**src/rtl/icache_responder_pkg.sv**
```systemverilog
// Shared types for the instruction cache: address split, frame layout and FSM states.
package icache_responder_pkg;

    localparam int unsigned WORD_W            = 32;
    localparam int unsigned ADDR_SPACE_WIDTH  = 16;
    localparam int unsigned ICACHE_FRAMES     = 8;
    localparam int unsigned LOG_ICACHE_FRAMES = 3;
    localparam int unsigned BLOCK_WORDS       = 2;
    localparam int unsigned BYTE_OFF_W        = 2;
    localparam int unsigned BLOCK_OFF_W       = 1;
    localparam int unsigned ICACHE_TAG_W      = ADDR_SPACE_WIDTH - LOG_ICACHE_FRAMES
                                                - BLOCK_OFF_W - BYTE_OFF_W;
    localparam int unsigned CNT_W             = 16;

    typedef logic [WORD_W-1:0]            word_t;
    typedef logic [ICACHE_TAG_W-1:0]      icache_tag_t;
    typedef logic [LOG_ICACHE_FRAMES-1:0] icache_index_t;

    typedef struct packed {
        logic                        valid;
        icache_tag_t                 tag;
        word_t [BLOCK_WORDS-1:0]     words;
    } icache_frame_t;

    typedef enum logic [1:0] {
        IDLE  = 2'd0,
        FILL0 = 2'd1,
        FILL1 = 2'd2,
        HALT  = 2'd3
    } icache_state_t;

    // Byte address of one word of a block; the upper half of the bus is always zero.
    function automatic word_t fill_addr(input icache_tag_t tag, input icache_index_t idx,
                                        input logic off);
        return {(WORD_W-ADDR_SPACE_WIDTH)'(0), tag, idx, off, BYTE_OFF_W'(0)};
    endfunction

endpackage

```
**src/rtl/icache_responder_sat_counter16.sv**
```systemverilog
// Enabled 16-bit event counter that sticks at all-ones instead of wrapping.
module icache_responder_sat_counter16
    import icache_responder_pkg::*;
(
    input  logic             CLK,
    input  logic             nRST,
    input  logic             i_en,
    output logic [CNT_W-1:0] o_count
);

    logic [CNT_W-1:0] r_count;

    always_ff @(posedge CLK or negedge nRST) begin
        if (!nRST) begin
            r_count <= '0;
        end else if (i_en && (r_count != '1)) begin
            r_count <= r_count + CNT_W'(1);
        end
    end

    assign o_count = r_count;

endmodule

```
**src/rtl/icache_responder.sv**
```systemverilog
// Direct-mapped read-only instruction cache: same-cycle hit lookup, two-word block fill
// from memory on a miss, and a terminal HALT state entered on icache_halt.
module icache_responder
    import icache_responder_pkg::*;
(
    input  logic              CLK,
    input  logic              nRST,
    input  logic              icache_REN,
    input  logic [WORD_W-1:0] icache_addr,
    input  logic              icache_halt,
    output logic              icache_hit,
    output logic [WORD_W-1:0] icache_load,
    output logic              mem_REN,
    output logic [WORD_W-1:0] mem_addr,
    input  logic              mem_ready,
    input  logic [WORD_W-1:0] mem_load,
    output logic [CNT_W-1:0]  hit_count,
    output logic [CNT_W-1:0]  miss_count
);

    icache_state_t r_state;
    icache_state_t w_next_state;

    icache_frame_t r_frames [ICACHE_FRAMES];
    icache_tag_t   r_miss_tag;
    icache_index_t r_miss_index;
    word_t         r_word0;

    icache_tag_t   w_tag;
    icache_index_t w_index;
    logic          w_offset;
    icache_frame_t w_frame;
    logic          w_match;
    logic          w_req;
    logic          w_miss_start;
    logic          w_cap_word0;
    logic          w_fill_write;
    icache_frame_t w_fill_frame;
    logic          w_unused_addr_bits;

    // Address decode within the 16-bit space.
    assign w_tag    = icache_addr[ADDR_SPACE_WIDTH-1 -: ICACHE_TAG_W];
    assign w_index  = icache_addr[BYTE_OFF_W+BLOCK_OFF_W +: LOG_ICACHE_FRAMES];
    assign w_offset = icache_addr[BYTE_OFF_W];
    assign w_unused_addr_bits = ^{icache_addr[WORD_W-1:ADDR_SPACE_WIDTH],
                                  icache_addr[BYTE_OFF_W-1:0]};

    assign w_frame     = r_frames[w_index];
    assign w_match     = w_frame.valid && (w_frame.tag == w_tag);
    assign w_req       = icache_REN && !icache_halt;
    assign icache_load = w_frame.words[w_offset];

    always_ff @(posedge CLK or negedge nRST) begin
        if (!nRST) begin
            r_state <= IDLE;
        end else begin
            r_state <= w_next_state;
        end
    end

    // Halt overrides everything; fills run to completion regardless of new requests.
    always_comb begin
        w_next_state = r_state;
        if (icache_halt) begin
            w_next_state = HALT;
        end else begin
            case (r_state)
                IDLE:    if (icache_REN && !w_match) w_next_state = FILL0;
                FILL0:   if (mem_ready)              w_next_state = FILL1;
                FILL1:   if (mem_ready)              w_next_state = IDLE;
                HALT:                                w_next_state = HALT;
                default:                             w_next_state = IDLE;
            endcase
        end
    end

    always_comb begin
        icache_hit   = 1'b0;
        mem_REN      = 1'b0;
        mem_addr     = '0;
        w_miss_start = 1'b0;
        w_cap_word0  = 1'b0;
        w_fill_write = 1'b0;
        case (r_state)
            IDLE: begin
                icache_hit   = w_req && w_match;
                w_miss_start = w_req && !w_match;
            end
            FILL0: begin
                mem_REN     = 1'b1;
                mem_addr    = fill_addr(r_miss_tag, r_miss_index, 1'b0);
                w_cap_word0 = mem_ready && !icache_halt;
            end
            FILL1: begin
                mem_REN      = 1'b1;
                mem_addr     = fill_addr(r_miss_tag, r_miss_index, 1'b1);
                w_fill_write = mem_ready && !icache_halt;
            end
            default: begin
            end
        endcase
    end

    always_comb begin
        w_fill_frame       = '0;
        w_fill_frame.valid = 1'b1;
        w_fill_frame.tag   = r_miss_tag;
        w_fill_frame.words = {mem_load, r_word0};
    end

    // Miss latch, first-word buffer and frame array; the frame is written whole at the end.
    always_ff @(posedge CLK or negedge nRST) begin
        if (!nRST) begin
            for (int i = 0; i < int'(ICACHE_FRAMES); i++) begin
                r_frames[i] <= '0;
            end
            r_miss_tag   <= '0;
            r_miss_index <= '0;
            r_word0      <= '0;
        end else begin
            if (w_miss_start) begin
                r_miss_tag   <= w_tag;
                r_miss_index <= w_index;
            end
            if (w_cap_word0) begin
                r_word0 <= mem_load;
            end
            if (w_fill_write) begin
                r_frames[r_miss_index] <= w_fill_frame;
            end
        end
    end

    icache_responder_sat_counter16 u_hit_counter (
        .CLK     (CLK),
        .nRST    (nRST),
        .i_en    (icache_hit),
        .o_count (hit_count)
    );

    icache_responder_sat_counter16 u_miss_counter (
        .CLK     (CLK),
        .nRST    (nRST),
        .i_en    (w_miss_start),
        .o_count (miss_count)
    );

endmodule
```
**config.mk**
```make
export PLATFORM = asap7
export DESIGN_NAME = icache_responder
export DESIGN_NICKNAME = d
export VERILOG_FILES = /design/src/rtl/icache_responder_pkg.sv /design/src/rtl/icache_responder_sat_counter16.sv /design/src/rtl/icache_responder.sv
export SDC_FILE = /design/constraint.sdc
export NUM_CORES = 1
export LEC_CHECK = 0
export BUFFER_PORTS_ARGS = -buffer_cell BUFx2_ASAP7_75t_R
export CORE_ASPECT_RATIO = 0.7
export CORE_MARGIN = 2
export CORE_UTILIZATION = 40
export CORNER = WC
export DETAILED_ROUTE_END_ITERATION = 16
export GPL_TIMING_DRIVEN = 0
export SLEW_MARGIN = 20
export SYNTH_ARGS = -nofsm -noshare
export SYNTH_HDL_FRONTEND = slang
export SYNTH_SLANG_ARGS = --single-unit
```
**constraint.sdc**
```tcl
# times in ps, capacitances in fF
create_clock -name CLK -period 680 [get_ports CLK]
set_input_delay 68 -clock CLK [delete_from_list [all_inputs] [get_ports CLK]]
set_output_delay 68 -clock CLK [all_outputs]
set_load 2 [all_outputs]
```
# Word level (Yosys, flattened, before mapping)
# Index checks and enable logic that the tools add are counted.
# word_totals
register_bits,679
output_inout_bits,98
# classes
add_sub_neg,2
order_cmp,4
n_eq_ne,9
n_mux,19
n_bitwise,2
n_reduce_logical,14
# op_table
op,n
$bwmux W600,1
$bmux W75 S3,1
$demux W75 S3,1
$mux W75,3
$mux W32,2
$add A16 B1 Y16 const B,2
$ne A16 B16 Y1 const B,2
$pmux W16 S2,1
$eq A10 B10 Y1,1
$logic_and A1 B1 Y1,9
$ne A3 B3 Y1 const B,3
$ge A4 B4 Y1 const B,2
$mux W2,4
$not A3 Y4,2
$pmux W2 S4,1
$mux W1,5
$eq A2 B2 Y1 const B,2
$lt A4 B1 Y1 const B,1
$reduce_and A3 Y1,1
$eq A2 B1 Y1 const B,1
$logic_not A1 Y1,2
$logic_not A2 Y1,1
$lt A1 B2 Y1 const B,1
$reduce_or A2 Y1,1

# Logic depth before layout (Yosys ltp)
# Gate-level depths: netlist of the first run.
# logic_depth
depth_word,11
mapped_depth,13
mapped_depth_nobuf,9

# Hierarchy
# A second synthesis of the first run with hierarchy kept.
# unflattened
cells_unflattened,3659
area_unflattened_um2,524.107
# by_module_without_submodules
module,n_inst,cells_each,area_per_inst_um2
icache_responder,1,3501,499.904
icache_responder_sat_counter16,2,79,12.101

# Least setup slack after synthesis of the first run
# OpenSTA, ideal clock, no wires.
# synth_timing
kind,register -> register
start,register u_hit_counter.r_count[0] (netlist: u_hit_counter.o_count[0])
end,register u_hit_counter.r_count[1] (netlist: u_hit_counter.o_count[1])
t_arrival_ps,616.1
required_time_ps,641.7
setup_slack_ps,25.6
path_stages_with_launch,11
period_less_slack_ps,654.4
path_cell_list,DFFASRHQNx1 OR4x1 OR3x1 OR3x1 OR3x1 OR2x2 OR5x1 OAI21x1 BUFx3 OR3x1 XNOR2x1
# synth_via
elab_chain_len,2
word_cells_on_any_way,3
classes_between,add/sub: 1; eq/ne: 1; reduce/logical: 1
# synth_lines
item,line_no,rtl
"start, declared",icache_responder_sat_counter16.sv:11,logic [CNT_W-1:0] r_count;
"start signal, assigned",icache_responder_sat_counter16.sv:17,r_count <= r_count + CNT_W'(1);
branches (longest 2 deep; another with $add A16 B1 Y16),n/a,
# Several ways; the timed one is not identified.
# A chain may end at the register's enable or synchronous reset.

# Final worst setup path of the first run
# layout_timing
start,input icache_addr[3]
end,output icache_load[25]
# layout_via
elab_chain_len,6
# layout_lines
item,line_no,rtl
"start, declared",icache_responder.sv:9,"input logic [WORD_W-1:0] icache_addr,"
$not A3 Y4 (not written as such),icache_responder.sv:48,assign w_frame = r_frames[w_index];
$bmux W75 S3,icache_responder.sv:48,
$mux W75 (not written as such) (2 in series),icache_responder.sv:48,
$mux W32 (not written as such) (2 in series),icache_responder.sv:51,assign icache_load = w_frame.words[w_offset];
"end, declared",icache_responder.sv:12,"output logic [WORD_W-1:0] icache_load,"
# No other way between the ends. The select of a mux whose other input is x is not followed.

==> results.tsv, run 1 <==
metric	value	unit
cts-buffers-inserted	39	
drv_slew	0	
wire_per_inst	3.04	µm
netlist_area	517	µm²
vias	38100	
powerDensity	2900	nW/µm²
grt_pass1_wl	21.1	mm
clkSinkCount	679	
synth.most_common_cell	DFFASRHQNx1	
worstPathRequired	612	ps
finalCritPeriodShare	100	%
io_pins	167	
grt_pass1_vias	31900	
port_buffers	129	
ys_types	34	
swShare	26.5	%
root_buffer	BUFx16f	
clk_latency	122	ps
synth-main-ff-cell	DFFASRHQNx1	
setup.worst_path.end_class	primary output	
antenna_left	0	
ctsHtreeMaxLevel	2	
hold_slack	9.96	ps
yosysTopAreaCellShare	49.8	%
cts_tree	done	
avgSynthCellArea	0.143	µm²
fin_nets	4622	
crit_fanout	10	
die_x	47.0	µm
yosysWarnings	1	
critical_path_class	input pin to primary output	
tightestPinTransition	220	ps
p_int	0.00127	W
final_util	46.9	%
dpl.hpwl	11.0	mm
ys_seq_area_share	49.8	%
synth_top_cell_by_area	DFFASRHQNx1	
cts_buffer_depth	3	
multi_input_area	222	µm²
pwr-share-clk	49.1	%
gp_congestion	0.594	
antenna_cells	0	
setup_violations	1	
dpl.cell_count	4732	
finalHoldViolCount	0	
cap_violations	0	
violations	setup timing	
hp-class	input pin to flop	
rows	110	
period_needed	683	ps
synthTopCellsByArea	DFFASRHQNx1 (50%), AO21x1 (7.2%), NAND2x1 (7.1%)	
synth_common_cells	DFFASRHQNx1 (679), AO21x1 (427), NAND2x1 (421), AND2x2 (321), BUFx2 (313)	
synthToLayoutAreaGrowth	15.5	%
finClkSkew	12.7	ps
n_fill_cell	6641	
initial_utilization	40.6	%
routed_wl	14.8	mm
drtIter0Drc	1101	
drc	0	
path_clk_slew	24	ps
combPwrFrac	11.5	%
via_per_inst	7.85	
startpoint_type	input pin	
ir_drop	2.93	mV
p_switching	0.000459	W
dr.pass1.iters	6	
core_area	1270	µm²
instances_no_fill	4859	
worstPathArrival	615	ps
ys_seq_elements	679	
synthCells	3618	
setup_ws	-2.52	ps
async_flop_share	100	%
die_h	34.1	µm
grt_overflow_total	0	
status	complete, but fails checks	
seq_area	257	µm²
seq_power_share	39.3	%
drive_gt1_share	31.3	%
max_freq	1470	MHz
max-slew-margin-rel	31.3	%
die_area	1600	µm²
cellLeakagePower	6620	nW
grt_usage	10.8	%
grt_max_degree	53	
-- registers in the layout (all words and copies together) (netlist names) --
name                    flops
r_frames                  600
r_miss_index                3
r_miss_tag                 10
r_state                     2
r_word0                    32
u_hit_counter.o_count      16
u_miss_counter.o_count     16
-- area by class of cell --
class                   count  share of cell area (%)
plain buffers             326                    4.22
clock buffers              62                    3.33
clock inverters             9                   0.151
inverters                 310                    2.27
multi-input cells        2301                    37.2
flip-flops and latches    679                    43.1
well taps                 276                    1.35
tie cells                 697                    5.10
repair buffers            199                    3.26
-- cell families (layout without fill, tap and decap cells) --
| logic type | after synthesis | in the layout | share of synthesized area [%] |
|---|---|---|---|
| buffers and inverters | 636 | 906 | 7.28 |
| XOR/XNOR | 31 | 31 | 1.01 |
| AND/OR/NAND/NOR | 1162 | 1162 | 19.8 |
| flip-flops | 679 | 679 | 49.8 |
| AO/OA/AOI/OAI | 1108 | 1108 | 22.1 |
| other | 2 | 697 | 0.0169 |
-- cell usage in the layout, fill, tap and decap left out, types with 37 or more instances in the layout --
cell         instances
OA211x2            251
OAI21x1             37
NOR2x1             213
OR2x2               40
BUFx24              46
OR3x1               99
TIEHIx1            679
INVx1              308
BUFx2              474
AND2x2             321
AO21x1             427
AOI21x1            188
DFFASRHQNx1        679
NAND2x1            421
OA21x2             194
-- layer usage --
| metal | wire, µm | vias to the layer above | GRT usage, % | share of wire [%] |
|---|---|---|---|---|
| M4 | 2020 | 279 | 3.49 | 14 |
| M5 | 327 | 8 | 1.58 | 2.2 |
| M1 | - | 13000 | - | - |
| M7 | 0 | - | 0 | 0 |
| M2 | 6080 | 22100 | 29.2 | 41 |
| M6 | 36 | 0 | 0.0980 | 0.24 |
| M3 | 6320 | 2795 | 19.0 | 43 |
-- per-stage QoR --
step	instance area, µm²	power [W]	TNS (ps)	worst slack, ps
6_report	598	0.00173	-2.52	-2.52
5_1_grt	598	0.00177	-0.709	-0.373
4_1_cts	597	0.00173	-23.7	-4.78
3_5_place_dp	571	0.000888	-3397	-87.7
3_3_place_gp	565	0.000906	-1131330	-1790
2_1_floorplan	548	0.000816	0	25.6
-- timing repair --
| action | 4_1_cts | 5_1_grt |
|---|---|---|
| gates cloned | 0 | 1 |
| setup buffers | 7 | 4 |
| resized for setup | 35 | 22 |
| hold buffers | 44 | 0 |
| endpoints found under the hold margin | 182 | 0 |
| endpoints found under the setup margin | 44 | 53 |
| pin swaps | 4 | 5 |
-- worst max-delay path: stages --
cell and delay [ps]:
BUFx2 33, INVx2 25, BUFx2 69, BUFx4f 66
BUFx2 65, OA211x2 75, AO21x1 43, OA211x2 64
AO21x1 50, BUFx2 41
-- worst paths after layout --
kind,cells after the start,start,to,slack [ps]
worst max-delay path,10,icache_addr[3],icache_load[25],-3
max in group asynchronous,9,nRST,r_frames[91]$_DFFE_PN0P_,267
worst min register to register,1,r_frames[599]$_DFFE_PN0P_,r_frames[599]$_DFFE_PN0P_,82
min in group asynchronous,4,nRST,r_frames[444]$_DFFE_PN0P_,24
worst max register to register,10,u_hit_counter.o_count[0]$_DFFE_PN0P_,u_hit_counter.o_count[8]$_DFFE_PN0P_,7
worst min-delay path,2,mem_load[28],r_frames[210]$_DFFE_PN0P_,10
-- power by group through the flow --
| stage | clock network, W | registers, W | logic [W] |
|---|---|---|---|
| 2_1_floorplan | 0 | 0.000697 | 0.000119 |
| 3_3_place_gp | 0 | 0.000724 | 0.000182 |
| 3_5_place_dp | 0 | 0.000697 | 0.000191 |
| 4_1_cts | 0.000855 | 0.000681 | 0.000197 |
| 5_1_grt | 0.000884 | 0.000680 | 0.000209 |
| 6_report | 0.000850 | 0.000681 | 0.000200 |
Power figures use the tool's default switching activity.
==> inputs of run 2 (changes only) <==
SYNTH_HIERARCHICAL = 1   (was default)
SYNTH_MINIMUM_KEEP_SIZE = 0   (was default)
==> results.tsv, run 2 <==
metric	value	unit
top_regs	r_frames x600, r_word0 x32	
finalCritPeriodShare	99.2	%
die_x	47.3	µm
finalHoldViolCount	0	
dpl.hpwl	10.7	mm
ys_types	36	
synthSimpleGateAreaFrac	19.8	%
dr.pass1.iters	5	
drc	0	
drtIter0Drc	964	
cts_tree	done	
worstPathArrival	607	ps
cts_buffer_depth	3	
setup.worst_path.end_class	primary output	
netlist_area	524	µm²
cellLeakagePower	6660	nW
gp_congestion	0.573	
dpl.cell_count	4773	
synth_adder_area_share	0	%
fin_nets	4669	
core_area	1290	µm²
setup_violations	0	
synthTopCellsByArea	DFFASRHQNx1 (49%), AO21x1 (7.1%), NAND2x1 (6.6%)	
crit_fanout	10	
synthCells	3659	
routed_wl	14.2	mm
startpoint_type	input pin	
yosysWarnings	34	
largest-register	r_frames	
layout_common_cells	DFFASRHQNx1 (679), TIEHIx1 (679), BUFx2 (482), AO21x1 (425), NAND2x1 (395)	
status	finished clean	
grt_pass1_vias	31700	
synth_common_cells	DFFASRHQNx1 (679), AO21x1 (426), NAND2x1 (395), AND2x2 (363), BUFx2 (310)	
worstPathRequired	612	ps
avgSynthCellArea	0.143	µm²
synth_xor_area_share	0.762	%
via_per_inst	7.76	
grt_overflow_total	0	
critical_path_class	input pin to primary output	
async_flop_share	100	%
io_pins	167	
finClkSkew	12.0	ps
power	0.00186	W
rsz0062_at_grt	true	
yosysTopAreaCellShare	49.1	%
ys_seq_elements	679	
wire_per_inst	2.90	µm
hp-class	input pin to async pin	
n_fill_cell	6857	
rows	111	
antenna_left	0	
cap_violations	0	
antenna_cells	0	
max_freq	1480	MHz
tightestPinTransition	200	ps
die_h	34.3	µm
max-slew-margin-rel	37.6	%
synth_compound_gate_area_share	22.8	%
instances_no_fill	4906	
clk_latency	121	ps
clkSinkCount	679	
drv_slew	0	
initial_utilization	40.5	%
root_buffer	BUFx16f	
cts-buffers-inserted	39	
powerDensity	3080	nW/µm²
synthToLayoutAreaGrowth	15.4	%
grt_usage	10.3	%
largest_reg_flops	600	
synth_top_cell_by_area	DFFASRHQNx1	
synth-main-ff-cell	DFFASRHQNx1	
port_buffers	130	
synth_comb_area_leader	compound AO/OA/AOI/OAI gates	
drive_gt1_share	31.7	%
synth.most_common_cell	DFFASRHQNx1	
grt_pass1_wl	20.5	mm
die_area	1620	µm²
grt_max_degree	59	
vias	38100	
period_needed	675	ps
setup_ws	5.34	ps
place_ws	-118	ps
final_util	46.7	%
ir_drop	1.71	mV
path_clk_slew	21	ps
ctsHtreeMaxLevel	2	
ys_seq_area_share	49.1	%
-- run 2: changes by cell type in the layout (fill, tap and decap cells not counted), moves of 13 or more --
cell	change
AND2x2	+40
AOI21x1	+40
OA21x2	-37
NAND2x1	-26
AND3x1	-21
INVx1	-15
NOR2x1	+14
AOI22x1	+13
-- run 2: worst paths after layout --
kind	to	startpoint	slack, ps	depth (start not counted)
worst max-delay path	icache_load[21]	icache_addr[4]	5	10
worst min-delay path	r_frames[212]$_DFFE_PN0P_	nRST	10	3
worst max register to register	u_hit_counter/o_count[5]$_DFFE_PN0P_	r_frames[223]$_DFFE_PN0P_	6	11
worst min register to register	r_frames[152]$_DFFE_PN0P_	r_frames[152]$_DFFE_PN0P_	82	1
max in group asynchronous	r_frames[309]$_DFFE_PN0P_	nRST	235	9
min in group CLK	r_state[0]$_DFFE_PN0P_	icache_halt	17	3
-- run 2: worst max-delay path, cell delays in order --
cell,delay [ps]
BUFx2,32
INVx2,35
BUFx2,88
BUFx2,94
BUFx2,83
OAI21x1,27
AO21x1,34
OA21x2,41
AO21x1,45
BUFx2,42
-- run 2: cells by family (layout without fill, tap and decap cells) --
| kind of cell | Yosys count | in the layout |
|---|---|---|
| other cells | 4 | 697 |
| buf+inv | 636 | 912 |
| flops | 679 | 679 |
| simple gates | 1173 | 1173 |
| xor+xnor | 24 | 24 |
| compound gates | 1143 | 1143 |
-- run 2: repair_timing --
item / CTS / global route
pin swaps: 18 / 20
hold endpoints to repair: 197 / 0
cloned: 0 / 0
setup buffers: 22 / 6
hold buffers: 37 / 0
endpoints found under the setup margin: 52 / 52
gates resized for setup: 18 / 18
-- run 2: through the flow --
stage | cell area [µm²] | TNS (ps) | hold slack [ps]
finish | 605 | 0 | 10.1
floorplan | 555 | -30.2 | 39.8
global route | 605 | -9.52 | 6.96
CTS | 604 | -32.8 | 4.37
global placement | 573 | -1147350 | 81.0
detailed placement | 579 | -3617 | 80.7
-- run 2: power breakdown --
group / internal (W) / switching [W]
sequential: 0.000722 / 0.0000127
combinational: 0.000106 / 0.000162
clock: 0.000513 / 0.000338
-- run 2: layer usage --
layer  global-route usage [%]  routed length [µm]  vias up  part of all wire (%)
M6                          0                   0        0                     0
M3                       18.4                6230     2640                    44
M5                       1.48                 287        2                   2.0
M1                          -                   -    13200                     -
M2                       28.2                6040    22000                    42
M4                       2.67                1680      229                    12
M7                          0                   0        -                     0
-- run 2: final cells by class --
cell class	instances	area (µm²)	share of cell area (%)
buffer	335	27.0	4.47
clock buffer	55	19.5	3.23
clock inverter	14	1.18	0.195
inverter	298	13.1	2.17
multi-input combinational	2340	227	37.6
sequential	679	257	42.6
tap	278	8.11	1.34
tie	697	30.5	5.04
timing repair buffer	210	20.5	3.39
==> inputs of run 3 (changes only) <==
CAP_MARGIN = 20   (was default)
clock period = 550 ps   (was 680 ps; I/O delays follow)
==> results.tsv, run 3 (synthesis results as in run 2) <==
metric	value	unit
status	complete, but fails checks	
violations	setup timing	
place_area	579	µm²
drc	0	
gp_congestion	0.580	
crit_fanout	5	
routed_wl	14.6	mm
top_regs	r_frames x600, r_word0 x32	
fin_nets	4724	
critical_path_class	flop to flop	
rsz0062_at_grt	true	
multi_input_area	228	µm²
finalHoldViolCount	0	
antenna_cells	0	
setup_violations	77	
root_buffer	BUFx16f	
final_util	48.1	%
grt_overflow_total	0	
synthToLayoutAreaGrowth	18.8	%
die_x	47.3	µm
design_area	623	µm²
finalCritPeriodShare	122	%
clkSinkCount	679	
seq_area	257	µm²
cellLeakagePower	7110	nW
power	0.00233	W
cts_buffer_depth	3	
vias	38700	
drtIter0Drc	896	
via_per_inst	7.80	
n_fill_cell	6682	
layout_common_cells	DFFASRHQNx1 (679), TIEHIx1 (679), AO21x1 (422), NAND2x1 (393), BUFx2 (379)	
antenna_left	0	
max_stage_delay	98	ps
wire_per_inst	2.95	µm
rows	111	
drive_gt1_share	32.6	%
path_clk_slew	24	ps
largest-register	r_frames	
io_pins	167	
startpoint_type	flop	
grt_pass1_wl	20.7	mm
slowest_stage	DFFASRHQNx1	
dr.pass1.iters	4	
hold_slack	10.6	ps
clk_latency	124	ps
max-slew-margin-rel	34.4	%
powerDensity	3740	nW/µm²
tightestPinTransition	210	ps
initial_utilization	40.5	%
port_buffers	130	
crit_top_cell	OR4x1	
max_freq	1490	MHz
place_ws	-235	ps
die_h	34.3	µm
drv_slew	0	
ctsHtreeMaxLevel	2	
setup.worst_path.end_class	flop	
grt_usage	10.4	%
largest_reg_flops	600	
worstPathRequired	635	ps
path_cells	NAND2x1 -> OA211x2 -> OR4x1 -> XOR2x2 -> OR2x2 -> BUFx6f -> OR2x6 -> BUFx2 -> AND2x4 -> INVx3 -> OR4x1 -> OR4x1 -> XNOR2x2	
grt_pass1_vias	31900	
die_area	1620	µm²
core_area	1290	µm²
hp-class	input pin to async pin	
finClkSkew	13.5	ps
cts_tree	done	
ir_drop	2.52	mV
worstPathArrival	757	ps
cts-buffers-inserted	39	
dpl.hpwl	10.8	mm
period_needed	672	ps
grt_max_degree	58	
cap_violations	0	
setup_ws	-122	ps
## run 3: final timing paths
kind | from | to | slack [ps] | depth (start not counted)
max in group asynchronous | nRST | r_frames[304]$_DFFE_PN0P_ | 61 | 10
min in group CLK | mem_load[17] | r_frames[124]$_DFFE_PN0P_ | 12 | 3
min | nRST | r_frames[210]$_DFFE_PN0P_ | 11 | 4
max reg2reg | r_frames[442]$_DFFE_PN0P_ | u_miss_counter/o_count[5]$_DFFE_PN0P_ | -122 | 13
min reg2reg | r_frames[599]$_DFFE_PN0P_ | r_frames[599]$_DFFE_PN0P_ | 82 | 1
max | r_frames[442]$_DFFE_PN0P_ | u_miss_counter/o_count[5]$_DFFE_PN0P_ | -122 | 13
## run 3: per-stage QoR
stage	std cells	TNS, ps
floorplan	4352	-2628
global placement	4760	-1236800
detailed placement	4774	-23521
CTS	4936	-4103
global route	4960	-5254
finish	4960	-4400
## run 3: what timing repair did
action / CTS / global route
setup buffers: 51 / 20
resized for setup: 285 / 98
pin swaps: 19 / 66
hold buffers: 39 / 0
endpoints found under the hold margin: 275 / 0
gates cloned: 7 / 7
setup endpoints to repair: 456 / 247
## run 3: per-layer routing
layer | part of all wire (%) | GRT usage (%) | routed length (µm)
M5 | 2.2 | 1.51 | 319
M2 | 41 | 28.1 | 5990
M3 | 44 | 18.6 | 6380
M4 | 13 | 3.25 | 1950
M7 | 0 | 0 | 0
M6 | 0.0068 | 0 | 1
## run 3: critical path: cells and delay by family, from the launching register on
family | cells | cell delay, ps
AOI/OAI and AO/OA | 1 | 55
xor gates and xnor gates | 2 | 103
buffers and inverters | 3 | 65
DFF | 1 | 98
and+or+nand+nor | 7 | 315
## run 3: report_power, final
part / switching (W) / total [W] / internal [W] / leakage, nW
sequential: 0.0000159 / 0.000910 / 0.000892 / 1740
clock: 0.000422 / 0.00105 / 0.000630 / 451
combinational: 0.000207 / 0.000367 / 0.000156 / 4910
## run 3: area by class of cell
type | count | share of cell area (%)
Buffer | 332 | 5.56
Tap cell | 278 | 1.30
Timing Repair Buffer | 268 | 4.83
Clock buffer | 53 | 3.10
Clock inverter | 15 | 0.253
Inverter | 298 | 2.11
Sequential cell | 679 | 41.3
Multi-Input combinational cell | 2340 | 36.6
Tie cell | 697 | 4.90
